This design was run with modified .lib files in place of the original ASAP7 PDK's. Gate delays, capacitances and power were changed (see the excerpt below), so these are not the results of the original ASAP7. The PDK's .lef, .gds and wire RC files are unchanged.

$ cat config.mk
export PLATFORM = asap7
export DESIGN_NAME = fetch_stage_ctrl
export DESIGN_NICKNAME = d
export VERILOG_FILES = /design/src/rtl/fetch_stage_ctrl.sv
export SDC_FILE = /design/constraint.sdc
export NUM_CORES = 1
export LEC_CHECK = 0
export BUFFER_PORTS_ARGS = -buffer_cell BUFx4_ASAP7_75t_R
export CORE_AREA = 1 1 20.2 20.4
export CORNER = TC
export DETAILED_ROUTE_END_ITERATION = 7
export DIE_AREA = 0 0 21.2 21.4
export PLACE_DENSITY = 0.65
export SETUP_SLACK_MARGIN = 50.0
export SLEW_MARGIN = 20
export SYNTH_ARGS = -nofsm -noshare
export SYNTH_HDL_FRONTEND = slang
export SYNTH_SLANG_ARGS = --single-unit
export TC_NLDM_LIB_FILES = /design/modified/asap7sc7p5t_AO_RVT_TT_nldm_211120.lib /design/modified/asap7sc7p5t_INVBUF_RVT_TT_nldm_220122.lib /design/modified/asap7sc7p5t_OA_RVT_TT_nldm_211120.lib /design/modified/asap7sc7p5t_SIMPLE_RVT_TT_nldm_211120.lib /design/modified/asap7sc7p5t_SEQ_RVT_TT_nldm_220123.lib
$ cat constraint.sdc
# times in ps, capacitances in fF
create_clock -name CLK -period 270 [get_ports CLK]
set_clock_uncertainty 20 [all_clocks]
set_input_delay 13.5 -clock CLK [delete_from_list [all_inputs] [get_ports CLK]]
set_output_delay 13.5 -clock CLK [all_outputs]
set_load 3 [all_outputs]
$ cat src/rtl/fetch_stage_ctrl.sv
`default_nettype none
`timescale 1ns/1ps
// ============================================================================
// Module      : fetch_stage_ctrl
// Description : Instruction-fetch stage controller. Owns the PC register, the
//               imem request/response handshake and the IF/ID pipeline latch.
//               Applies hazard-unit decisions (stall_PC, stall_IFID,
//               flush_IFID) and the resolved PCSrc redirect. A one-entry skid
//               buffer keeps a word that returns while decode is stalled, so
//               that word is never fetched twice.
// Options     : FETCH_PERF_EN - when defined, adds the fetch_count and
//               stall_cycles performance counter outputs.
// Revision    : 1.0 - initial release
// ============================================================================
module fetch_stage_ctrl #(
  parameter int                 WORD_W  = 32,
  parameter logic [WORD_W-1:0]  PC_INIT = '0
) (
  input  logic              CLK,
  input  logic              RST,
  // imem handshake
  input  logic              ihit,
  input  logic [WORD_W-1:0] imemload,
  output logic              imemREN,
  output logic [WORD_W-1:0] imemaddr,
  // hazard unit
  input  logic              stall_PC,
  input  logic              stall_IFID,
  input  logic              flush_IFID,
  // redirect sources
  input  logic [1:0]        PCSrc,
  input  logic [WORD_W-1:0] branch_target,
  input  logic [WORD_W-1:0] jump_target,
  input  logic [WORD_W-1:0] jr_target,
  input  logic              halt,
  // IF/ID latch
  output logic              ifid_valid,
  output logic [WORD_W-1:0] ifid_instr,
  output logic [WORD_W-1:0] ifid_npc
`ifdef FETCH_PERF_EN
  ,
  output logic [31:0]       fetch_count,
  output logic [31:0]       stall_cycles
`endif
);

  // --------------------------------------------------------------------------
  // State encoding
  // --------------------------------------------------------------------------
  localparam logic [1:0] ST_FETCH  = 2'd0;
  localparam logic [1:0] ST_HOLD   = 2'd1;
  localparam logic [1:0] ST_HALTED = 2'd2;

  localparam logic [1:0] SRC_SEQ    = 2'd0;
  localparam logic [1:0] SRC_BRANCH = 2'd1;
  localparam logic [1:0] SRC_JUMP   = 2'd2;

  // --------------------------------------------------------------------------
  // Registered state
  // --------------------------------------------------------------------------
  logic [1:0]        state;
  logic [WORD_W-1:0] pc;

  // Skid entry: the word returned on the cycle decode could not accept it.
  logic              skid_valid;
  logic [WORD_W-1:0] skid_instr;
  logic [WORD_W-1:0] skid_npc;

  // Set when the skid word was captured while stall_PC held the PC, so the
  // PC still points at the skid word's own address and must step past it
  // when the skid drains (otherwise that word would be fetched again).
  logic              skid_pc_pending;

  // --------------------------------------------------------------------------
  // Next-state values
  // --------------------------------------------------------------------------
  logic [1:0]        next_state;
  logic [WORD_W-1:0] next_pc;
  logic              next_skid_valid;
  logic [WORD_W-1:0] next_skid_instr;
  logic [WORD_W-1:0] next_skid_npc;
  logic              next_skid_pc_pending;
  logic              next_ifid_valid;
  logic [WORD_W-1:0] next_ifid_instr;
  logic [WORD_W-1:0] next_ifid_npc;

  logic [WORD_W-1:0] pc_plus4;
  logic              redirect;
  logic [WORD_W-1:0] redirect_target;

  // Sequential successor wraps silently at 2^WORD_W.
  assign pc_plus4 = pc + WORD_W'(4);
  assign redirect = (PCSrc != SRC_SEQ);

  // Select the redirect destination resolved by later stages.
  always_comb begin
    redirect_target = jr_target;
    case (PCSrc)
      SRC_BRANCH: redirect_target = branch_target;
      SRC_JUMP:   redirect_target = jump_target;
      default:    redirect_target = jr_target;
    endcase
  end

  // --------------------------------------------------------------------------
  // Fetch request: only FETCH issues requests; reset forces the idle address.
  // --------------------------------------------------------------------------
  assign imemREN  = (state == ST_FETCH) && !RST;
  assign imemaddr = RST ? PC_INIT : pc;

  // Next-state logic: halt outranks redirect/flush, which outrank stalls.
  always_comb begin
    next_state           = state;
    next_pc              = pc;
    next_skid_valid      = skid_valid;
    next_skid_instr      = skid_instr;
    next_skid_npc        = skid_npc;
    next_skid_pc_pending = skid_pc_pending;
    next_ifid_valid      = ifid_valid;
    next_ifid_instr      = ifid_instr;
    next_ifid_npc        = ifid_npc;

    if (halt) begin
      // Stop fetching for good; PC is frozen and everything in flight dies.
      next_state           = ST_HALTED;
      next_skid_valid      = 1'b0;
      next_skid_instr      = '0;
      next_skid_npc        = '0;
      next_skid_pc_pending = 1'b0;
      next_ifid_valid      = 1'b0;
      next_ifid_instr      = '0;
      next_ifid_npc        = '0;
    end else begin
      case (state)
        ST_FETCH: begin
          // PC: a redirect always wins; otherwise advance on an accepted hit.
          if (redirect) begin
            next_pc = redirect_target;
          end else if (ihit && !stall_PC) begin
            next_pc = pc_plus4;
          end

          if (ihit) begin
            if (flush_IFID) begin
              // Returned word is on the wrong path: discard it.
              next_ifid_valid = 1'b0;
              next_ifid_instr = '0;
              next_ifid_npc   = '0;
            end else if (stall_IFID) begin
              // Decode cannot take it: park it in the skid and stop fetching.
              next_skid_valid      = 1'b1;
              next_skid_instr      = imemload;
              next_skid_npc        = pc_plus4;
              next_skid_pc_pending = !redirect && stall_PC;
              next_state           = ST_HOLD;
            end else begin
              next_ifid_valid = 1'b1;
              next_ifid_instr = imemload;
              next_ifid_npc   = pc_plus4;
            end
          end else if (flush_IFID || !stall_IFID) begin
            // Nothing returned: IF/ID becomes a bubble unless decode holds it.
            next_ifid_valid = 1'b0;
            next_ifid_instr = '0;
            next_ifid_npc   = '0;
          end
        end

        ST_HOLD: begin
          // PC is frozen here except for a redirect.
          if (redirect) begin
            next_pc              = redirect_target;
            next_skid_pc_pending = 1'b0;
          end

          if (flush_IFID) begin
            // Skid word is squashed; resume fetching at the current PC.
            next_skid_valid      = 1'b0;
            next_skid_instr      = '0;
            next_skid_npc        = '0;
            next_skid_pc_pending = 1'b0;
            next_ifid_valid      = 1'b0;
            next_ifid_instr      = '0;
            next_ifid_npc        = '0;
            next_state           = ST_FETCH;
          end else if (!stall_IFID) begin
            // Drain the skid into IF/ID instead of re-fetching it.
            next_ifid_valid      = skid_valid;
            next_ifid_instr      = skid_instr;
            next_ifid_npc        = skid_npc;
            next_skid_valid      = 1'b0;
            next_skid_instr      = '0;
            next_skid_npc        = '0;
            next_skid_pc_pending = 1'b0;
            next_state           = ST_FETCH;
            if (!redirect && skid_pc_pending) begin
              next_pc = skid_npc;
            end
          end
        end

        ST_HALTED: begin
          // Only reset leaves this state; keep the latch empty.
          next_ifid_valid = 1'b0;
          next_ifid_instr = '0;
          next_ifid_npc   = '0;
        end

        default: begin
          // Unused encoding: recover to a clean fetch.
          next_state           = ST_FETCH;
          next_skid_valid      = 1'b0;
          next_skid_pc_pending = 1'b0;
          next_ifid_valid      = 1'b0;
          next_ifid_instr      = '0;
          next_ifid_npc        = '0;
        end
      endcase
    end
  end

  // Register update; reset abandons any outstanding request and the skid.
  always_ff @(posedge CLK) begin
    if (RST) begin
      state           <= ST_FETCH;
      pc              <= PC_INIT;
      skid_valid      <= 1'b0;
      skid_instr      <= '0;
      skid_npc        <= '0;
      skid_pc_pending <= 1'b0;
      ifid_valid      <= 1'b0;
      ifid_instr      <= '0;
      ifid_npc        <= '0;
    end else begin
      state           <= next_state;
      pc              <= next_pc;
      skid_valid      <= next_skid_valid;
      skid_instr      <= next_skid_instr;
      skid_npc        <= next_skid_npc;
      skid_pc_pending <= next_skid_pc_pending;
      ifid_valid      <= next_ifid_valid;
      ifid_instr      <= next_ifid_instr;
      ifid_npc        <= next_ifid_npc;
    end
  end

`ifdef FETCH_PERF_EN
  // --------------------------------------------------------------------------
  // Performance counters (wrap at 2^32)
  // --------------------------------------------------------------------------
  logic fetch_event;
  logic stall_event;

  assign fetch_event = (state == ST_FETCH) && ihit && !halt;
  assign stall_event = (state == ST_HOLD) || ((state == ST_FETCH) && stall_IFID);

  // Count accepted fetch responses and decode-stall cycles.
  always_ff @(posedge CLK) begin
    if (RST) begin
      fetch_count  <= '0;
      stall_cycles <= '0;
    end else begin
      if (fetch_event) begin
        fetch_count <= fetch_count + 32'd1;
      end
      if (stall_event) begin
        stall_cycles <= stall_cycles + 32'd1;
      end
    end
  end
`endif

endmodule
`default_nettype wire

$ cat asap7_excerpts/config.mk
# Excerpt of asap7/config.mk
# A value set with ?= is a default, which the design's own settings replace.
export DONT_USE_CELLS          = *x1p*_ASAP7* *xp*_ASAP7*
export DONT_USE_CELLS          += SDF* ICG*
export MIN_ROUTING_LAYER       ?= M2
export MIN_CLK_ROUTING_LAYER   ?= M4
export MAX_ROUTING_LAYER       ?= M7
$ cat asap7_excerpts/tech.lef
# Excerpt of asap7/lef/asap7_tech_1x_201209.lef
LAYER M1
  TYPE ROUTING ;
  DIRECTION VERTICAL ;
  PITCH 0.036 ;
  WIDTH 0.018 ;
END M1
LAYER M2
  TYPE ROUTING ;
  DIRECTION HORIZONTAL ;
  WIDTH 0.018 ;
  PITCH 0.045 0.036 ;
END M2
LAYER M3
  TYPE ROUTING ;
  DIRECTION VERTICAL ;
  PITCH 0.036 ;
  WIDTH 0.018 ;
END M3
LAYER M4
  TYPE ROUTING ;
  DIRECTION HORIZONTAL ;
  PITCH 0.048 ;
  WIDTH 0.024 ;
END M4
LAYER M5
  TYPE ROUTING ;
  DIRECTION VERTICAL ;
  PITCH 0.048 ;
  WIDTH 0.024 ;
END M5
LAYER M6
  TYPE ROUTING ;
  DIRECTION HORIZONTAL ;
  PITCH 0.064 ;
  WIDTH 0.032 ;
END M6
LAYER M7
  TYPE ROUTING ;
  DIRECTION VERTICAL ;
  PITCH 0.064 ;
  WIDTH 0.032 ;
  TYPE ROUTING ;
  DIRECTION VERTICAL ;
END M7
# Excerpt of asap7/lef/asap7sc7p5t_28_R_1x_220121a.lef
SITE asap7sc7p5t
  CLASS CORE ;
  SIZE 0.054 BY 0.270 ;
END asap7sc7p5t
$ cat asap7_excerpts/setRC.tcl
# Excerpt of asap7/setRC.tcl
# Resistance in kohm and capacitance in fF, per um of wire. Final timing uses extracted values instead.
set_layer_rc -layer M2 -resistance 4.62311E-02 -capacitance 1.84542E-01
set_layer_rc -layer M3 -resistance 3.63251E-02 -capacitance 1.53955E-01
set_layer_rc -layer M4 -resistance 2.03083E-02 -capacitance 1.89434E-01
set_layer_rc -layer M5 -resistance 1.93005E-02 -capacitance 1.71593E-01
set_layer_rc -layer M6 -resistance 1.18619E-02 -capacitance 1.76146E-01
set_layer_rc -layer M7 -resistance 1.25311E-02 -capacitance 1.47030E-01
set_wire_rc -signal -resistance 3.23151E-02 -capacitance 1.73323E-01
set_wire_rc -clock -resistance 5.13971E-02 -capacitance 1.44549E-01
$ cat asap7_excerpts/modified/cells.lib
/* modified .lib: these are not the original PDK's values */
/* Excerpt of the modified library that the flow read. It holds, for a selection of cell families,
   the type with the most instances after synthesis (run 1). It also covers part of the worst setup
   path after layout (run 1). Some of that path's arcs have their delay table, with only the index
   points near the path's slews and loads. Where several tables fit an arc's edges, the slowest sets
   its delay; tables that set no delay on this path are left out. The other tables are samples, cut
   to their first index points. Units and nominal conditions, the same in each file, are given once.
   Everything else is left out. */
/* /design/modified/asap7sc7p5t_AO_RVT_TT_nldm_211120.lib (modified) */
library (asap7sc7p5t_AO_RVT_TT_nldm_211120) {
  delay_model : table_lookup;
  capacitive_load_unit (1,ff);
  leakage_power_unit : "1pW";
  time_unit : "1ps";
  voltage_unit : "1V";
  nom_voltage : 0.7;
  lu_table_template (delay_template_7x7_x1) {
    variable_1 : input_net_transition;
    variable_2 : total_output_net_capacitance;
  }
  cell (AO21x1_ASAP7_75t_R) {
    area : 0.08748;
    leakage_power () {
      value : 105.56;
    }
    pin (Y) {
      direction : output;
      function : "(A1 * A2) + (B)";
    }
    pin (A1) {
      direction : input;
      capacitance : 0.389217;
    }
    pin (A2) {
      direction : input;
      capacitance : 0.399014;
    }
    pin (B) {
      direction : input;
      capacitance : 0.399516;
    }
  }
  cell (AOI211x1_ASAP7_75t_R) {
    area : 0.17496;
    pin (Y) {
      direction : output;
      function : "(!A1 * !B * !C) + (!A2 * !B * !C)";
      timing () {
        related_pin : "B";
        timing_sense : negative_unate;
        timing_type : combinational;
        when : "(!A1 * A2 * !C)";
        cell_rise (delay_template_7x7_x1) {
          index_1 ("5, 10");
          index_2 ("0.72, 1.44");
          values ( \
            "8.55122, 11.3505", \
            "9.37543, 12.1929" \
          );
        }
      }
      timing () {
        related_pin : "C";
        timing_sense : negative_unate;
        timing_type : combinational;
        when : "(!A1 * A2 * !B)";
        cell_fall (delay_template_7x7_x1) {
          index_1 ("5, 10");
          index_2 ("0.72, 1.44, 2.88");
          values ( \
            "5.0248, 6.6392, 9.80912", \
            "6.14323, 7.75559, 10.9613" \
          );
        }
      }
    }
    pin (A1) {
      direction : input;
      capacitance : 0.574946;
    }
    pin (A2) {
      direction : input;
      capacitance : 0.633541;
    }
    pin (B) {
      direction : input;
      capacitance : 0.61647;
    }
    pin (C) {
      direction : input;
      capacitance : 0.674933;
    }
  }
}
/* /design/modified/asap7sc7p5t_INVBUF_RVT_TT_nldm_220122.lib (modified) */
library (asap7sc7p5t_INVBUF_RVT_TT_nldm_211120) {
  lu_table_template (delay_template_7x7_x1) {
    variable_1 : input_net_transition;
    variable_2 : total_output_net_capacitance;
  }
  power_lut_template (power_template_7x7_x1) {
    variable_1 : input_transition_time;
    variable_2 : total_output_net_capacitance;
  }
  cell (BUFx2_ASAP7_75t_R) {
    area : 0.0729;
    leakage_power () {
      value : 129.605;
    }
    pin (Y) {
      direction : output;
      function : "A";
      timing () {
        related_pin : "A";
        timing_sense : positive_unate;
        timing_type : combinational;
        cell_fall (delay_template_7x7_x1) {
          index_1 ("10, 20, 40");
          index_2 ("1.44, 2.88");
          values ( \
            "17.5342, 20.2055", \
            "20.7358, 23.3326", \
            "26.336, 29.0768" \
          );
        }
      }
      internal_power () {
        related_pin : "A";
        rise_power (power_template_7x7_x1) {
          index_1 ("5, 10");
          index_2 ("1.44, 2.88");
          values ( \
            "0.156414, 0.163894", \
            "0.153133, 0.159992" \
          );
        }
      }
    }
    pin (A) {
      direction : input;
      capacitance : 0.373995;
    }
  }
  cell (INVx1_ASAP7_75t_R) {
    area : 0.04374;
    leakage_power () {
      value : 34.2764;
    }
    pin (Y) {
      direction : output;
      function : "!A";
      timing () {
        related_pin : "A";
        timing_sense : negative_unate;
        timing_type : combinational;
        cell_rise (delay_template_7x7_x1) {
          index_1 ("20, 40");
          index_2 ("2.88, 5.76, 11.52");
          values ( \
            "19.6831, 30.1855, 51.1889", \
            "26.2596, 37.1646, 58.1371" \
          );
        }
      }
    }
    pin (A) {
      direction : input;
      capacitance : 0.452547;
    }
  }
}
/* /design/modified/asap7sc7p5t_OA_RVT_TT_nldm_211120.lib (modified) */
library (asap7sc7p5t_OA_RVT_TT_nldm_211120) {
  lu_table_template (delay_template_7x7_x1) {
    variable_1 : input_net_transition;
    variable_2 : total_output_net_capacitance;
  }
  power_lut_template (power_template_7x7_x1) {
    variable_1 : input_transition_time;
    variable_2 : total_output_net_capacitance;
  }
  cell (OA211x2_ASAP7_75t_R) {
    area : 0.11664;
    leakage_power () {
      value : 109.328;
    }
    pin (Y) {
      direction : output;
      function : "(A1 * B * C) + (A2 * B * C)";
      timing () {
        related_pin : "A1";
        timing_sense : positive_unate;
        timing_type : combinational;
        cell_rise (delay_template_7x7_x1) {
          index_1 ("5, 10");
          index_2 ("1.44, 2.88, 5.76");
          values ( \
            "17.9739, 20.8344, 25.6102", \
            "18.9366, 21.8007, 26.5709" \
          );
        }
      }
      internal_power () {
        related_pin : "C";
        when : "(!A1 * A2 * B)";
        rise_power (power_template_7x7_x1) {
          index_1 ("5, 10, 20");
          index_2 ("1.44, 2.88, 5.76");
          values ( \
            "0.158732, 0.163946, 0.170608", \
            "0.15707, 0.162401, 0.16952", \
            "0.155886, 0.160808, 0.167499" \
          );
        }
      }
    }
    pin (A1) {
      direction : input;
      capacitance : 0.449045;
    }
    pin (A2) {
      direction : input;
      capacitance : 0.475555;
    }
    pin (B) {
      direction : input;
      capacitance : 0.362307;
    }
    pin (C) {
      direction : input;
      capacitance : 0.372098;
    }
  }
}
/* /design/modified/asap7sc7p5t_SIMPLE_RVT_TT_nldm_211120.lib (modified) */
library (asap7sc7p5t_SIMPLE_RVT_TT_nldm_211120) {
  lu_table_template (delay_template_7x7_x1) {
    variable_1 : input_net_transition;
    variable_2 : total_output_net_capacitance;
  }
  cell (AND2x2_ASAP7_75t_R) {
    area : 0.08748;
    leakage_power () {
      value : 191.726;
    }
    pin (Y) {
      direction : output;
      function : "(A * B)";
    }
    pin (A) {
      direction : input;
      capacitance : 0.352828;
    }
    pin (B) {
      direction : input;
      capacitance : 0.384215;
    }
  }
  cell (AND3x1_ASAP7_75t_R) {
    area : 0.08748;
    pin (Y) {
      direction : output;
      function : "(A * B * C)";
      timing () {
        related_pin : "B";
        timing_sense : positive_unate;
        timing_type : combinational;
        cell_rise (delay_template_7x7_x1) {
          index_1 ("10, 20, 40");
          index_2 ("11.52, 23.04, 46.08");
          values ( \
            "39.3203, 65.2217, 116.929", \
            "40.5902, 66.4876, 118.204", \
            "42.9841, 68.8919, 120.611" \
          );
        }
      }
    }
    pin (A) {
      direction : input;
      capacitance : 0.430521;
    }
    pin (B) {
      direction : input;
      capacitance : 0.403701;
    }
    pin (C) {
      direction : input;
      capacitance : 0.403172;
    }
  }
  cell (NAND2x1_ASAP7_75t_R) {
    area : 0.08748;
    leakage_power () {
      value : 76.6378;
    }
    pin (Y) {
      direction : output;
      function : "(!A) + (!B)";
      timing () {
        related_pin : "A";
        timing_sense : negative_unate;
        timing_type : combinational;
        cell_rise (delay_template_7x7_x1) {
          index_1 ("5, 10, 20");
          index_2 ("0.72, 1.44, 2.88");
          values ( \
            "6.22626, 8.00478, 11.4737", \
            "7.2555, 9.0924, 12.5497", \
            "9.45042, 11.2527, 14.7529" \
          );
        }
      }
    }
    pin (A) {
      direction : input;
      capacitance : 0.901067;
    }
    pin (B) {
      direction : input;
      capacitance : 0.901201;
    }
  }
  cell (NOR2x1_ASAP7_75t_R) {
    area : 0.08748;
    leakage_power () {
      value : 63.1884;
    }
    pin (Y) {
      direction : output;
      function : "(!A * !B)";
      timing () {
        related_pin : "A";
        timing_sense : negative_unate;
        timing_type : combinational;
        cell_rise (delay_template_7x7_x1) {
          index_1 ("5, 10");
          index_2 ("0.72, 1.44, 2.88");
          values ( \
            "6.83716, 8.90402, 12.9758", \
            "7.94484, 10.028, 14.1209" \
          );
        }
      }
    }
    pin (A) {
      direction : input;
      capacitance : 1.0314;
    }
    pin (B) {
      direction : input;
      capacitance : 1.0477;
    }
  }
  cell (OR3x1_ASAP7_75t_R) {
    area : 0.08748;
    leakage_power () {
      value : 64.2112;
    }
    pin (Y) {
      direction : output;
      function : "(A) + (B) + (C)";
      timing () {
        related_pin : "A";
        timing_sense : positive_unate;
        timing_type : combinational;
        cell_rise (delay_template_7x7_x1) {
          index_1 ("5, 10");
          index_2 ("0.72, 1.44, 2.88");
          values ( \
            "7.71673, 9.4917, 12.8648", \
            "8.68863, 10.4602, 13.8387" \
          );
        }
      }
    }
    pin (A) {
      direction : input;
      capacitance : 0.556018;
    }
    pin (B) {
      direction : input;
      capacitance : 0.519878;
    }
    pin (C) {
      direction : input;
      capacitance : 0.520147;
    }
  }
  cell (XNOR2x2_ASAP7_75t_R) {
    area : 0.16038;
    leakage_power () {
      value : 222.345;
    }
    pin (Y) {
      direction : output;
      function : "(A * B) + (!A * !B)";
      timing () {
        related_pin : "A";
        timing_sense : positive_unate;
        timing_type : combinational;
        when : "B";
        cell_rise (delay_template_7x7_x1) {
          index_1 ("5, 10, 20");
          index_2 ("1.44, 2.88, 5.76");
          values ( \
            "14.7471, 17.2359, 21.5099", \
            "15.5247, 18.0131, 22.288", \
            "17.0386, 19.5188, 23.7778" \
          );
        }
      }
    }
    pin (A) {
      direction : input;
      capacitance : 0.933749;
    }
    pin (B) {
      direction : input;
      capacitance : 0.902734;
    }
  }
}
/* /design/modified/asap7sc7p5t_SEQ_RVT_TT_nldm_220123.lib (modified) */
library (asap7sc7p5t_SEQ_RVT_TT_nldm_220123) {
  lu_table_template (delay_template_7x7) {
    variable_1 : input_net_transition;
    variable_2 : total_output_net_capacitance;
  }
  power_lut_template (passive_power_template_7x1) {
    variable_1 : input_transition_time;
  }
  cell (DFFHQNx1_ASAP7_75t_R) {
    area : 0.2916;
    leakage_power () {
      value : 183.79;
    }
    pin (QN) {
      direction : output;
      function : "IQN";
      timing () {
        related_pin : "CLK";
        timing_sense : non_unate;
        timing_type : rising_edge;
        cell_fall (delay_template_7x7) {
          index_1 ("10, 20, 40");
          index_2 ("2.88, 5.76");
          values ( \
            "35.1962, 42.4037", \
            "37.0935, 44.3028", \
            "40.3576, 47.5681" \
          );
        }
      }
    }
    pin (CLK) {
      direction : input;
      capacitance : 0.441504;
      internal_power () {
        when : "(!D * !QN)";
        fall_power (passive_power_template_7x1) {
          index_1 ("5, 10");
          values ( \
            "0.487761, 0.484844" \
          );
        }
      }
    }
    pin (D) {
      direction : input;
      capacitance : 0.519704;
    }
    ff (IQN,IQNN) {
      clocked_on : "CLK";
      next_state : "!D";
    }
  }
}
(results with the modified .lib)
* The excerpt's cells in the synthesized netlist (run 1) *
cells by type
  cell              number  area of all instances (um^2)
  DFFHQNx1          164     47.822
  BUFx2             163     11.883
  INVx1             145     6.342
  AND2x2            103     9.010
  OA211x2           82      9.564
  AO21x1            66      5.774
  NOR2x1            56      4.899
  OR3x1             42      3.674
  NAND2x1           38      3.324
  AND3x1            19      1.662
  XNOR2x2           6       0.962
  AOI211x1          4       0.700
  other types (29)  309     39.964
  all cells         1,197   145.581

* Slew, load and delay along the final worst setup path (run 1) *
Loads are pin plus wire capacitance. Wire resistance can move a delay away from a plain table lookup.

launch
  path kind = flip-flop to flip-flop
  clock arrival at the launching flip-flop = 63.7 ps

arcs
  cell      pins       edges         input wire delay (ps)  input transition (ps)  fanout  load (fF)  arc delay (ps)
  DFFHQNx1  CLK -> QN  rise -> fall  0.0                    13.3                   9       5.29       41.7
  INVx1     A -> Y     fall -> rise  0.4                    30.4                   6       3.85       26.6
  AND3x1    B -> Y     rise -> rise  0.2                    37.5                   19      13.62      45.2
  AO222x2   B2 -> Y    rise -> rise  4.5                    76.6                   1       0.50       24.2
  BUFx2     A -> Y     rise -> rise  0.1                    7.2                    1       0.83       14.4
  AOI211x1  C -> Y     rise -> fall  0.1                    7.0                    1       0.60       5.2
  BUFx2     A -> Y     fall -> fall  0.0                    21.0                   1       0.78       19.8
  AOI211x1  B -> Y     fall -> rise  0.1                    6.6                    1       0.66       8.6

at the end point
  arrival = 254.8 ps
  data required time = 305.7 ps
  slack = 50.9 ps

(results with the modified .lib)
==> results of run 1 <==
worst paths after layout:
path / start / to / slack [ps] / cells past startpoint
min: jump_target[2] / pc[2] / 4 / 6
max: state[0] / pc[13] / 51 / 7
max reg2reg: state[0] / pc[13] / 51 / 7
min reg2reg: ifid_npc[17] / ifid_npc[17] / 15 / 1
power groups by stage:
stage	Combinational [W]	Clock [W]	Sequential [W]
6_report	0.000353	0.000547	0.000672
4_1_cts	0.000334	0.000553	0.000673
3_3_place_gp	0.000276	0	0.000691
3_5_place_dp	0.000277	0	0.000691
2_1_floorplan	0.000211	0	0.000670
5_1_grt	0.000370	0.000576	0.000672
flip-flops by register name (all words and copies together), names as in the netlist:
signal / flops
ifid_instr: 32
ifid_npc: 32
pc: 32
skid_instr: 32
skid_npc: 32
state: 2
ifid_valid: 1
skid_pc_pending: 1
stage by stage:
step | hold slack (ps) | instances | utilization | setup slack [ps]
3_5_place_dp | 14.1 | 1399 | 0.440 | 47.8
3_3_place_gp | 14.8 | 1399 | 0.440 | 49.2
2_1_floorplan | 9.25 | 1197 | - | 56.1
6_report | 4.34 | 1689 | 0.511 | 50.9
5_1_grt | 0.187 | 1689 | 0.511 | 48.3
4_1_cts | 0.446 | 1670 | 0.504 | 51.7
layout make-up:
| type | count | area [um^2] |
|---|---|---|
| fill | 1868 | 180 |
| multi-input combinational | 693 | 76.4 |
| sequential | 164 | 47.9 |
| timing repair buffer | 513 | 46.9 |
| inverter | 145 | 6.36 |
| tap | 142 | 4.14 |
| clock buffer | 18 | 3.48 |
| clock inverter | 14 | 2.73 |
Yosys cell counts, drive strengths merged (6+ instances only):
| master | n |
|---|---|
| OA22 | 16 |
| AO221 | 49 |
| AO21 | 66 |
| AO22 | 12 |
| DFFHQN | 164 |
| AOI21 | 16 |
| AO222 | 7 |
| INV | 145 |
| AND2 | 103 |
| OAI22 | 7 |
| NOR2 | 56 |
| AND4 | 6 |
| OA211 | 82 |
| XNOR2 | 7 |
| AND3 | 19 |
| OA21 | 16 |
| BUF | 196 |
| AO32 | 62 |
| OR4 | 17 |
| OR3 | 43 |
| NAND2 | 38 |
| OAI21 | 10 |
| OR2 | 9 |
| AOI22 | 10 |
| AOI221 | 9 |
cells by family after synthesis:
kind of cell	after synthesis
AO/OA/AOI/OAI	378
buffers and inverters	341
AND/OR/NAND/NOR	303
XOR/XNOR	11
flip-flops	164
critical path, stage by stage, from the launching register on:
cell and delay (ps):
DFFHQNx1 42, INVx1 27, AND3x1 45, AO222x2 24, BUFx2 14, AOI211x1 5, BUFx2 20, AOI211x1 9
timing repair:
item	in CTS	in global routing
cloned	0	1
pin swaps	0	1
resized for setup	3	6
setup endpoints to repair	2	80
setup buffers	0	15
hold buffers	239	3
hold endpoints to repair	147	3
metal layers:
metal | GRT usage | vias to the layer above | part of all wire
M7 | 0 | - | 0.00096
M3 | 0.212 | 1018 | 0.47
M5 | 0.0236 | 2 | 0.025
M6 | 0 | 2 | 0
M4 | 0.0406 | 132 | 0.13
M1 | - | 4858 | -
M2 | 0.250 | 6776 | 0.37
==> flow_summary.rst, run 1 <==
.. list-table::
   :header-rows: 1

   * - Metric
     - Value
   * - Run status
     - complete, no violations
   * - Largest net degree at the start of global routing
     - 80
   * - M2 routed wirelength after detailed routing
     - 1.56 mm
   * - Post-synthesis compound-gate area fraction
     - 0.323
   * - Antenna Cells
     - 0
   * - Post-Place Cell Area
     - 162 um^2
   * - Vias after detailed routing
     - 12800
   * - Routability-driven placement congestion ratio
     - 0.630
   * - Startpoint type of the worst setup path
     - flip-flop
   * - Maximum clock rate
     - 4.56 GHz
   * - Clock root buffer master
     - BUFx4
   * - GR Overflow Total
     - 0
   * - Number of primary I/O pins
     - 235
   * - Yosys synthesis warning count
     - 1
   * - Startpoint-to-endpoint class of the critical path
     - reg -> reg
   * - Worst voltage drop across the vdd grid
     - 3.71 mV
   * - Final critical-path share of the clock period
     - 0.811
   * - Detailed-routing iteration count for the pre-antenna-repair pass
     - 4
   * - Most common flop cell mapped by yosys
     - DFFHQNx1
   * - Share of flip-flops with an asynchronous set or reset after synthesis
     - 0
   * - Number of clock buffers inserted by TritonCTS
     - 17
   * - Sequential share of power
     - 0.427
   * - Slew Limit Fails
     - 0
   * - P_int
     - 0.00110 W
   * - Clock-pin slew on the worst setup and hold paths
     - 14 ps
   * - Post-detailed-route via-to-cell ratio
     - 7.57
   * - Number of remaining DRC errors
     - 0
   * - Longest Clk Path Bufs
     - 2
   * - Chip Height
     - 21.4 um
   * - GRT Overall Usage
     - 0.108
   * - Total number of clock tree sinks
     - 164
   * - Leading post-synthesis cells by cell area
     - DFFHQNx1 33%, BUFx2 8.2%, OA211x2 6.6%
   * - Combinational group share of total power
     - 0.225
   * - Total chip power
     - 0.00157 W
   * - Syn avg cell area
     - 0.122 um^2
   * - Share of Yosys cell area claimed by the top area cell type
     - 0.328
   * - Number of global-route vias before repair
     - 11400
   * - Post-synthesis to final-layout area growth
     - 29.1%
   * - Synth Net Count
     - 1334
   * - Endpoints failing setup
     - 0
   * - Total number of H-tree levels
     - 4
   * - Insertion delay to the later sink of the worst-skew pair
     - 66 ps
   * - Library cell with the largest summed area after synthesis
     - DFFHQNx1
   * - Wire length of the first global-routing pass
     - 6.23 mm
   * - Post-synthesis share of cell area spent on full adders, half adders and majority gates
     - 0
   * - Worst slew pin tran
     - 133 ps
   * - TritonCTS clock tree
     - done
   * - Power density over the cells
     - 8370 nW/um^2
   * - Path category of the worst min-delay check
     - in -> reg
   * - Proportion of layout cells with a drive suffix above 1
     - 0.524
   * - Setup Total Neg Slack
     - 0 ps
   * - Largest family of logic cells by synthesized area
     - compound AO/OA/AOI/OAI gates
   * - Static leakage
     - 161 nW
   * - Maximum fanout along the worst path
     - 19
   * - Summed area of non-filler cells in the final layout
     - 188 um^2
   * - Number of library cell types mapped by synthesis
     - 41
   * - Area of the mapped netlist
     - 146 um^2
   * - Sum of net half-perimeters after detailed placement
     - 2.83 mm
   * - Unrepaired setup endpoints after global routing
     - yes
   * - Switching component of the power
     - 0.000470 W
   * - Commonest non-fill, non-tap cells in the layout
     - 242 x BUFx2, 235 x BUFx4, 161 x DFFHQNx1
   * - Post-layout min period
     - 219 ps
   * - Arr. time, crit path
     - 255 ps
   * - Final Hold Viols
     - 0
   * - FP Rows
     - 71
   * - WL M3
     - 1.98 mm
   * - Xor and xnor area share after synthesis
     - 0.0122
   * - Worst slew margin relative to its limit
     - 0.585
   * - Endpoint type of the worst setup path
     - flip-flop
   * - Critical Path RT
     - 306 ps
   * - Initial core utilization
     - 0.396
   * - Sequential share of the synthesized area
     - 0.328
   * - Most common library cell in the layout ignoring fill and taps
     - BUFx2
   * - Antenna violation net count after detailed routing
     - 0
   * - Part of the total power dissipated in the clock network
     - 0.348
   * - Fraction of the mapped netlist area in simple logic gates
     - 0.189
   * - Routed length on M4
     - 530 um
   * - Yosys reg bits
     - 164
   * - Sum of routed wire length over all layers
     - 4.18 mm
   * - Count of port buffers added during placement
     - 234
   * - Cell count after synthesis
     - 1197
   * - Max_cap viols
     - 0
   * - NumNets Final
     - 1671
   * - Placeable core region
     - 367 um^2
   * - Horizontal extent of the die
     - 21.2 um
   * - Die ar.
     - 454 um^2
   * - Starting DRC count in detailed routing
     - 382
   * - Switching power as a share of total power
     - 0.299
   * - Average wire per cell in the routed design
     - 2.48 um
Note: power is estimated with default switching activity, not from simulation.
==> run 2: changes to the inputs <==
--- a/config.mk
+++ b/config.mk
@@ -10,7 +10,7 @@
 export CORNER = TC
 export DETAILED_ROUTE_END_ITERATION = 7
 export DIE_AREA = 0 0 21.2 21.4
-export PLACE_DENSITY = 0.65
+export PLACE_DENSITY = 0.68
 export SETUP_SLACK_MARGIN = 50.0
 export SLEW_MARGIN = 20
 export SYNTH_ARGS = -nofsm -noshare
==> constraint.sdc (replaced) <==
# times in ps, capacitances in fF
create_clock -name CLK -period 195 [get_ports CLK]
set_clock_uncertainty 20 [all_clocks]
set_input_delay 9.75 -clock CLK [delete_from_list [all_inputs] [get_ports CLK]]
set_output_delay 9.75 -clock CLK [all_outputs]
set_load 3 [all_outputs]
(results with the modified .lib)
==> flow_summary.rst, run 2 (synthesis results as in run 1) <==
.. list-table::
   :header-rows: 1

   * - Metric
     - Value
   * - Post-synthesis to final-layout area growth
     - 58.6% (was 29.1%)
   * - Chip Height
     - 21.4 um (unchanged)
   * - Sum of routed wire length over all layers
     - 5.24 mm (was 4.18 mm)
   * - Reg2reg end
     - ifid_npc[16] (was pc[13])
   * - Max_cap viols
     - 0 (unchanged)
   * - Number of global-route vias before repair
     - 13400 (was 11400)
   * - Setup Total Neg Slack
     - -35.7 ps (was 0 ps)
   * - Antenna violation net count after detailed routing
     - 0 (unchanged)
   * - Final Worst Setup Slack
     - -6.18 ps (was 50.9 ps)
   * - Die ar.
     - 454 um^2 (unchanged)
   * - Longest Clk Path Bufs
     - 2 (unchanged)
   * - Combinational group share of total power
     - 0.307 (was 0.225)
   * - Wire length of the first global-routing pass
     - 7.63 mm (was 6.23 mm)
   * - Count of port buffers added during placement
     - 234 (unchanged)
   * - GRT Overall Usage
     - 0.135 (was 0.108)
   * - Final critical-path share of the clock period
     - 1.03 (was 0.811)
   * - Number of clock buffers inserted by TritonCTS
     - 17 (unchanged)
   * - Total chip power
     - 0.00240 W (was 0.00157 W)
   * - Largest net degree at the start of global routing
     - 67 (was 80)
   * - Most common library cell in the layout ignoring fill and taps
     - BUFx2 (unchanged)
   * - WL M3
     - 2.61 mm (was 1.98 mm)
   * - Vias after detailed routing
     - 14800 (was 12800)
   * - Post-detailed-route via-to-cell ratio
     - 7.53 (was 7.57)
   * - Total number of H-tree levels
     - 4 (unchanged)
   * - Violations in the final reports
     - negative setup slack
   * - Critical Path RT
     - 237 ps (was 306 ps)
   * - Worst voltage drop across the vdd grid
     - 4.16 mV (was 3.71 mV)
   * - Worst slew margin relative to its limit
     - 0.766 (was 0.585)
   * - M2 routed wirelength after detailed routing
     - 1.79 mm (was 1.56 mm)
   * - Endpoints failing setup
     - 14 (was 0)
   * - Maximum clock rate
     - 4.97 GHz (was 4.56 GHz)
   * - Starting DRC count in detailed routing
     - 326 (was 382)
   * - Part of the total power dissipated in the clock network
     - 0.311 (was 0.348)
   * - Startpoint of the lowest-slack register-to-register path
     - pc[6] (was state[0])
   * - P_int
     - 0.00170 W (was 0.00110 W)
   * - FP Rows
     - 71 (unchanged)
   * - Power density over the cells
     - 10400 nW/um^2 (was 8370 nW/um^2)
   * - Maximum fanout along the worst path
     - 6 (was 19)
   * - Static leakage
     - 245 nW (was 161 nW)
   * - Insertion delay to the later sink of the worst-skew pair
     - 67 ps (was 66 ps)
   * - Routed length on M4
     - 721 um (was 530 um)
   * - Arr. time, crit path
     - 243 ps (was 255 ps)
   * - Commonest non-fill, non-tap cells in the layout
     - 339 x BUFx2, 256 x BUFx6f, 163 x DFFHQNx1 (was 242 x BUFx2, 235 x BUFx4, 161 x DFFHQNx1)
   * - Run status
     - finished, violations left (was complete, no violations)
   * - Number of remaining DRC errors
     - 0 (unchanged)
   * - Total number of clock tree sinks
     - 164 (unchanged)
   * - Horizontal extent of the die
     - 21.2 um (unchanged)
   * - Final Hold Viols
     - 0 (unchanged)
   * - Sum of net half-perimeters after detailed placement
     - 3.04 mm (was 2.83 mm)
   * - Number of cells on the worst reg-to-reg path
     - 6 (was 7)
   * - DP Worst Slack
     - -2.81 ps (was 47.8 ps)
   * - Worst slew pin tran
     - 74.9 ps (was 133 ps)
   * - Util after Layout
     - 0.628 (was 0.511)
   * - Clock root buffer master
     - BUFx4 (unchanged)
   * - Number of primary I/O pins
     - 235 (unchanged)
   * - Average wire per cell in the routed design
     - 2.68 um (was 2.48 um)
   * - Slew Limit Fails
     - 0 (unchanged)
   * - Sequential share of power
     - 0.382 (was 0.427)
   * - Startpoint-to-endpoint class of the critical path
     - reg -> reg (unchanged)
   * - Routability-driven placement congestion ratio
     - 0.615 (was 0.630)
   * - Startpoint type of the worst setup path
     - flip-flop (unchanged)
   * - Hold path startpoint
     - flush_IFID (was jump_target[2])
   * - NumNets Final
     - 1941 (was 1671)
   * - Post-layout min period
     - 201 ps (was 219 ps)
   * - Placeable core region
     - 367 um^2 (unchanged)
   * - Worst-case hold path end point
     - ifid_npc[3] (was pc[2])
   * - Unrepaired setup endpoints after global routing
     - yes (unchanged)
   * - Path category of the worst min-delay check
     - in -> reg (unchanged)
   * - Antenna Cells
     - 0 (unchanged)
   * - Proportion of layout cells with a drive suffix above 1
     - 0.652 (was 0.524)
   * - Switching power as a share of total power
     - 0.290 (was 0.299)
   * - TritonCTS clock tree
     - done (unchanged)
   * - Setup slack, reg-to-reg
     - -6 ps (was 51 ps)
   * - Clock-pin slew on the worst setup and hold paths
     - 14 ps (about the same)
   * - Endpoint type of the worst setup path
     - flip-flop (unchanged)
   * - Detailed-routing iteration count for the pre-antenna-repair pass
     - 4 (unchanged)
   * - Initial core utilization
     - 0.396 (unchanged)
   * - Switching component of the power
     - 0.000696 W (was 0.000470 W)
   * - Hold Crit Depth
     - 6 (unchanged)
   * - GR Overflow Total
     - 0 (unchanged)
run 2: changes by cell type in the layout (fill, tap and decap cells not counted), moves of 4 or more:
cell | before | now
BUFx2 | 242 | 339
BUFx12f | 0 | 30
INVx1 | 144 | 76
AND2x4 | 0 | 8
BUFx4f | 0 | 4
NOR2x2 | 0 | 30
BUFx4 | 235 | 142
AND3x4 | 0 | 12
AND2x2 | 103 | 95
INVx2 | 2 | 70
BUFx6f | 37 | 256
NOR2x1 | 56 | 26
run 2: timing repair:
action	4_1_cts	5_1_grt
resized for setup	361	25
endpoints found under the hold margin	148	18
hold buffers	321	15
setup endpoints to repair	261	261
cloned	32	8
pin swaps	78	62
setup buffers	64	18
run 2: critical path, stage by stage (launching register included):
cell,delay [ps]
DFFHQNx1,33
OR5x1,34
BUFx6f,19
OR3x2,23
OR3x1,24
AO32x1,21
OA211x2,21
run 2: how the worst max path moves through the flow:
stage,cells past startpoint,start,end,slack (ps)
after floorplan,8,pc[5],ifid_npc[20],-16
after global placement,6,pc[6],pc[31],-1
after detailed placement,6,pc[6],pc[31],-3
after CTS,6,pc[2],pc[31],-2
after global routing,6,pc[6],ifid_npc[16],-9
final,6,pc[6],ifid_npc[16],-6
run 2: final cells by class:
| cell class | count | area (um^2) |
|---|---|---|
| Clock inverter | 11 | 1.11 |
| Tap cell | 142 | 4.14 |
| Sequential cell | 164 | 47.8 |
| Fill cell | 1586 | 137 |
| Multi-Input combinational cell | 705 | 81.6 |
| Clock buffer | 21 | 3.83 |
| Timing Repair Buffer | 771 | 84.9 |
| Inverter | 145 | 7.46 |
run 2: power groups by stage:
| stage | Clock (W) | Combinational (W) | Sequential, W |
|---|---|---|---|
| after floorplan | 0 | 0.000316 | 0.000929 |
| after global placement | 0 | 0.000459 | 0.000940 |
| after detailed placement | 0 | 0.000461 | 0.000940 |
| final | 0.000746 | 0.000736 | 0.000917 |
| after CTS | 0.000744 | 0.000691 | 0.000917 |
| after global routing | 0.000776 | 0.000761 | 0.000918 |
run 2: through the flow:
step / instance area, um^2 / cells / hold slack, ps
after floorplan: 151 / 1197 / 5.50
after CTS: 225 / 1918 / -2.22
after global placement: 173 / 1469 / 12.8
after global routing: 231 / 1959 / 0.632
final: 231 / 1959 / 3.42
after detailed placement: 173 / 1469 / 12.1
run 2: per-layer routing:
metal  track usage  vias to the layer above  share of wire
M1               -                     5421              -
M2           0.292                     7887           0.34
M7               0                        -              0
M3           0.282                     1290           0.50
M6               0                        0              0
M5          0.0221                        0          0.023
M4          0.0582                      156           0.14
==> run 3: changes to the inputs <==
--- a/config.mk
+++ b/config.mk
@@ -10,7 +10,6 @@
 export CORNER = TC
 export DETAILED_ROUTE_END_ITERATION = 7
 export DIE_AREA = 0 0 21.2 21.4
-export PLACE_DENSITY = 0.68
 export SETUP_SLACK_MARGIN = 50.0
 export SLEW_MARGIN = 20
 export SYNTH_ARGS = -nofsm -noshare
==> constraint.sdc (replaced) <==
# times in ps, capacitances in fF
create_clock -name CLK -period 250 [get_ports CLK]
set_clock_uncertainty 20 [all_clocks]
set_input_delay 12.5 -clock CLK [delete_from_list [all_inputs] [get_ports CLK]]
set_output_delay 12.5 -clock CLK [all_outputs]
set_load 3 [all_outputs]
(results with the modified .lib)
==> flow_summary.rst, run 3 (synthesis results as in run 1) <==
.. list-table::
   :header-rows: 1

   * - Metric
     - Value
   * - Run status
     - complete, no violations (was finished, violations left)
   * - NumNets Final
     - 1732 (was 1941)
   * - Final critical-path share of the clock period
     - 0.805 (was 1.03)
   * - Area of the multi-input gates
     - 77.1 um^2 (was 81.6 um^2)
   * - Startpoint-to-endpoint class of the critical path
     - reg -> reg (unchanged)
   * - Routed length on M4
     - 582 um (was 721 um)
   * - Number of global-route vias before repair
     - 11700 (was 13400)
   * - Horizontal extent of the die
     - 21.2 um (unchanged)
   * - Slew Limit Fails
     - 0 (unchanged)
   * - Sum of net half-perimeters after detailed placement
     - 2.92 mm (was 3.04 mm)
   * - Power density over the cells
     - 8990 nW/um^2 (was 10400 nW/um^2)
   * - Vias after detailed routing
     - 13200 (was 14800)
   * - Routability-driven placement congestion ratio
     - 0.595 (was 0.615)
   * - Post-layout min period
     - 201 ps (about the same)
   * - Total number of clock tree sinks
     - 164 (unchanged)
   * - Insertion delay to the later sink of the worst-skew pair
     - 67 ps (about the same)
   * - Clock-pin slew on the worst setup and hold paths
     - 17 ps (was 14 ps)
   * - Sum of routed wire length over all layers
     - 4.40 mm (was 5.24 mm)
   * - Number of clock buffers inserted by TritonCTS
     - 17 (unchanged)
   * - Final Worst Setup Slack
     - 48.8 ps (was -6.18 ps)
   * - Fill cells
     - 1796 (was 1586)
   * - Startpoint type of the worst setup path
     - flip-flop (unchanged)
   * - Wire length of the first global-routing pass
     - 6.54 mm (was 7.63 mm)
   * - Starting DRC count in detailed routing
     - 404 (was 326)
   * - Chip Height
     - 21.4 um (unchanged)
   * - Worst slew pin tran
     - 79.4 ps (was 74.9 ps)
   * - Total number of H-tree levels
     - 4 (unchanged)
   * - Post-synthesis to final-layout area growth
     - 34.9% (was 58.6%)
   * - Count of port buffers added during placement
     - 234 (unchanged)
   * - Static leakage
     - 172 nW (was 245 nW)
   * - Final Hold Viols
     - 0 (unchanged)
   * - M2 routed wirelength after detailed routing
     - 1.64 mm (was 1.79 mm)
   * - FP Rows
     - 71 (unchanged)
   * - Maximum fanout along the worst path
     - 7 (was 6)
   * - Placeable core region
     - 367 um^2 (unchanged)
   * - WL M3
     - 2.09 mm (was 2.61 mm)
   * - Antenna violation net count after detailed routing
     - 0 (unchanged)
   * - Final instance count without filler cells
     - 1750 (was 1959)
   * - Average wire per cell in the routed design
     - 2.51 um (was 2.68 um)
   * - Critical Path RT
     - 292 ps (was 237 ps)
   * - Inst Count DP
     - 1407 (was 1469)
   * - Total chip power
     - 0.00177 W (was 0.00240 W)
   * - TritonCTS clock tree
     - done (unchanged)
   * - Endpoint type of the worst setup path
     - flip-flop (unchanged)
   * - Post-detailed-route via-to-cell ratio
     - 7.55 (was 7.53)
   * - Number of primary I/O pins
     - 235 (unchanged)
   * - Arr. time, crit path
     - 243 ps (about the same)
   * - Detailed-routing iteration count for the pre-antenna-repair pass
     - 4 (unchanged)
   * - DP Worst Slack
     - 30.4 ps (was -2.81 ps)
   * - Largest net degree at the start of global routing
     - 70 (was 67)
   * - Commonest non-fill, non-tap cells in the layout
     - 279 x BUFx2, 235 x BUFx4, 154 x DFFHQNx1 (was 339 x BUFx2, 256 x BUFx6f, 163 x DFFHQNx1)
   * - Path category of the worst min-delay check
     - in -> reg (unchanged)
   * - Max_cap viols
     - 0 (unchanged)
   * - Maximum clock rate
     - 4.97 GHz (about the same)
   * - Unrepaired setup endpoints after global routing
     - yes (unchanged)
   * - Longest Clk Path Bufs
     - 2 (unchanged)
   * - Initial core utilization
     - 0.396 (unchanged)
   * - Endpoints failing setup
     - 0 (was 14)
   * - Flip-flop and latch area
     - 48.0 um^2 (was 47.8 um^2)
   * - Antenna Cells
     - 0 (unchanged)
   * - Worst slew margin relative to its limit
     - 0.752 (was 0.766)
   * - GRT Overall Usage
     - 0.114 (was 0.135)
   * - Number of remaining DRC errors
     - 0 (unchanged)
   * - GR Overflow Total
     - 0 (unchanged)
   * - Clock root buffer master
     - BUFx4 (unchanged)
   * - Worst voltage drop across the vdd grid
     - 4.76 mV (was 4.16 mV)
   * - Proportion of layout cells with a drive suffix above 1
     - 0.555 (was 0.652)
   * - Setup Total Neg Slack
     - 0 ps (was -35.7 ps)
   * - Setup slack, reg-to-reg
     - 49 ps (was -6 ps)
   * - Die ar.
     - 454 um^2 (unchanged)
   * - Most common library cell in the layout ignoring fill and taps
     - BUFx2 (unchanged)
## run 3: worst max-delay path: stages, from the launching register on
cell and delay, ps:
DFFHQNx1 40, OR4x2 34, OR4x2 36, OA211x2 24, OR4x1 20, OA22x2 17
## run 3: per-layer routing
metal,track usage,part of all wire
M2,0.259,0.37
M3,0.226,0.48
M4,0.0492,0.13
M5,0.0194,0.020
M6,0,0
M7,0,0
## run 3: final timing paths
kind            startpoint            to  cells after the start
max                 pc[15]        pc[31]                      5
max reg2reg         pc[15]        pc[31]                      5
min          jr_target[22]        pc[22]                      7
min reg2reg   ifid_npc[23]  ifid_npc[23]                      1
## run 3: timing repair
item	CTS	global route
hold buffers	275	4
setup buffers	12	18
pin swaps	1	10
gates cloned	1	1
gates resized for setup	17	13
endpoints found under the setup margin	135	84
endpoints found under the hold margin	143	4
## run 3: report_power, final
group / leakage [nW] / total (W) / switching, W / internal (W)
clock: 6.61 / 0.000634 / 0.000341 / 0.000293
sequential: 29.4 / 0.000718 / 0.0000231 / 0.000695
combinational: 136 / 0.000412 / 0.000187 / 0.000226
total: 172 / 0.00177 / 0.000551 / 0.00121
## run 3: area by class of cell
| cell class | instances | area share |
|---|---|---|
| Clock buffer | 17 | 0.0172 |
| Clock inverter | 15 | 0.0222 |
| Inverter | 145 | 0.0325 |
| Multi-Input combinational cell | 694 | 0.393 |
| Sequential cell | 164 | 0.244 |
| Tap cell | 142 | 0.0211 |
| Timing Repair Buffer | 573 | 0.270 |
## run 3: through the flow
step / util / cell area (um^2) / hold WS, ps
after CTS: 0.525 / 193 / 0.219
after global placement: 0.443 / 163 / 12.8
final: 0.534 / 196 / 2.93
after floorplan: - / 146 / 8.25
after detailed placement: 0.443 / 163 / 13.2
after global routing: 0.534 / 196 / 0.224
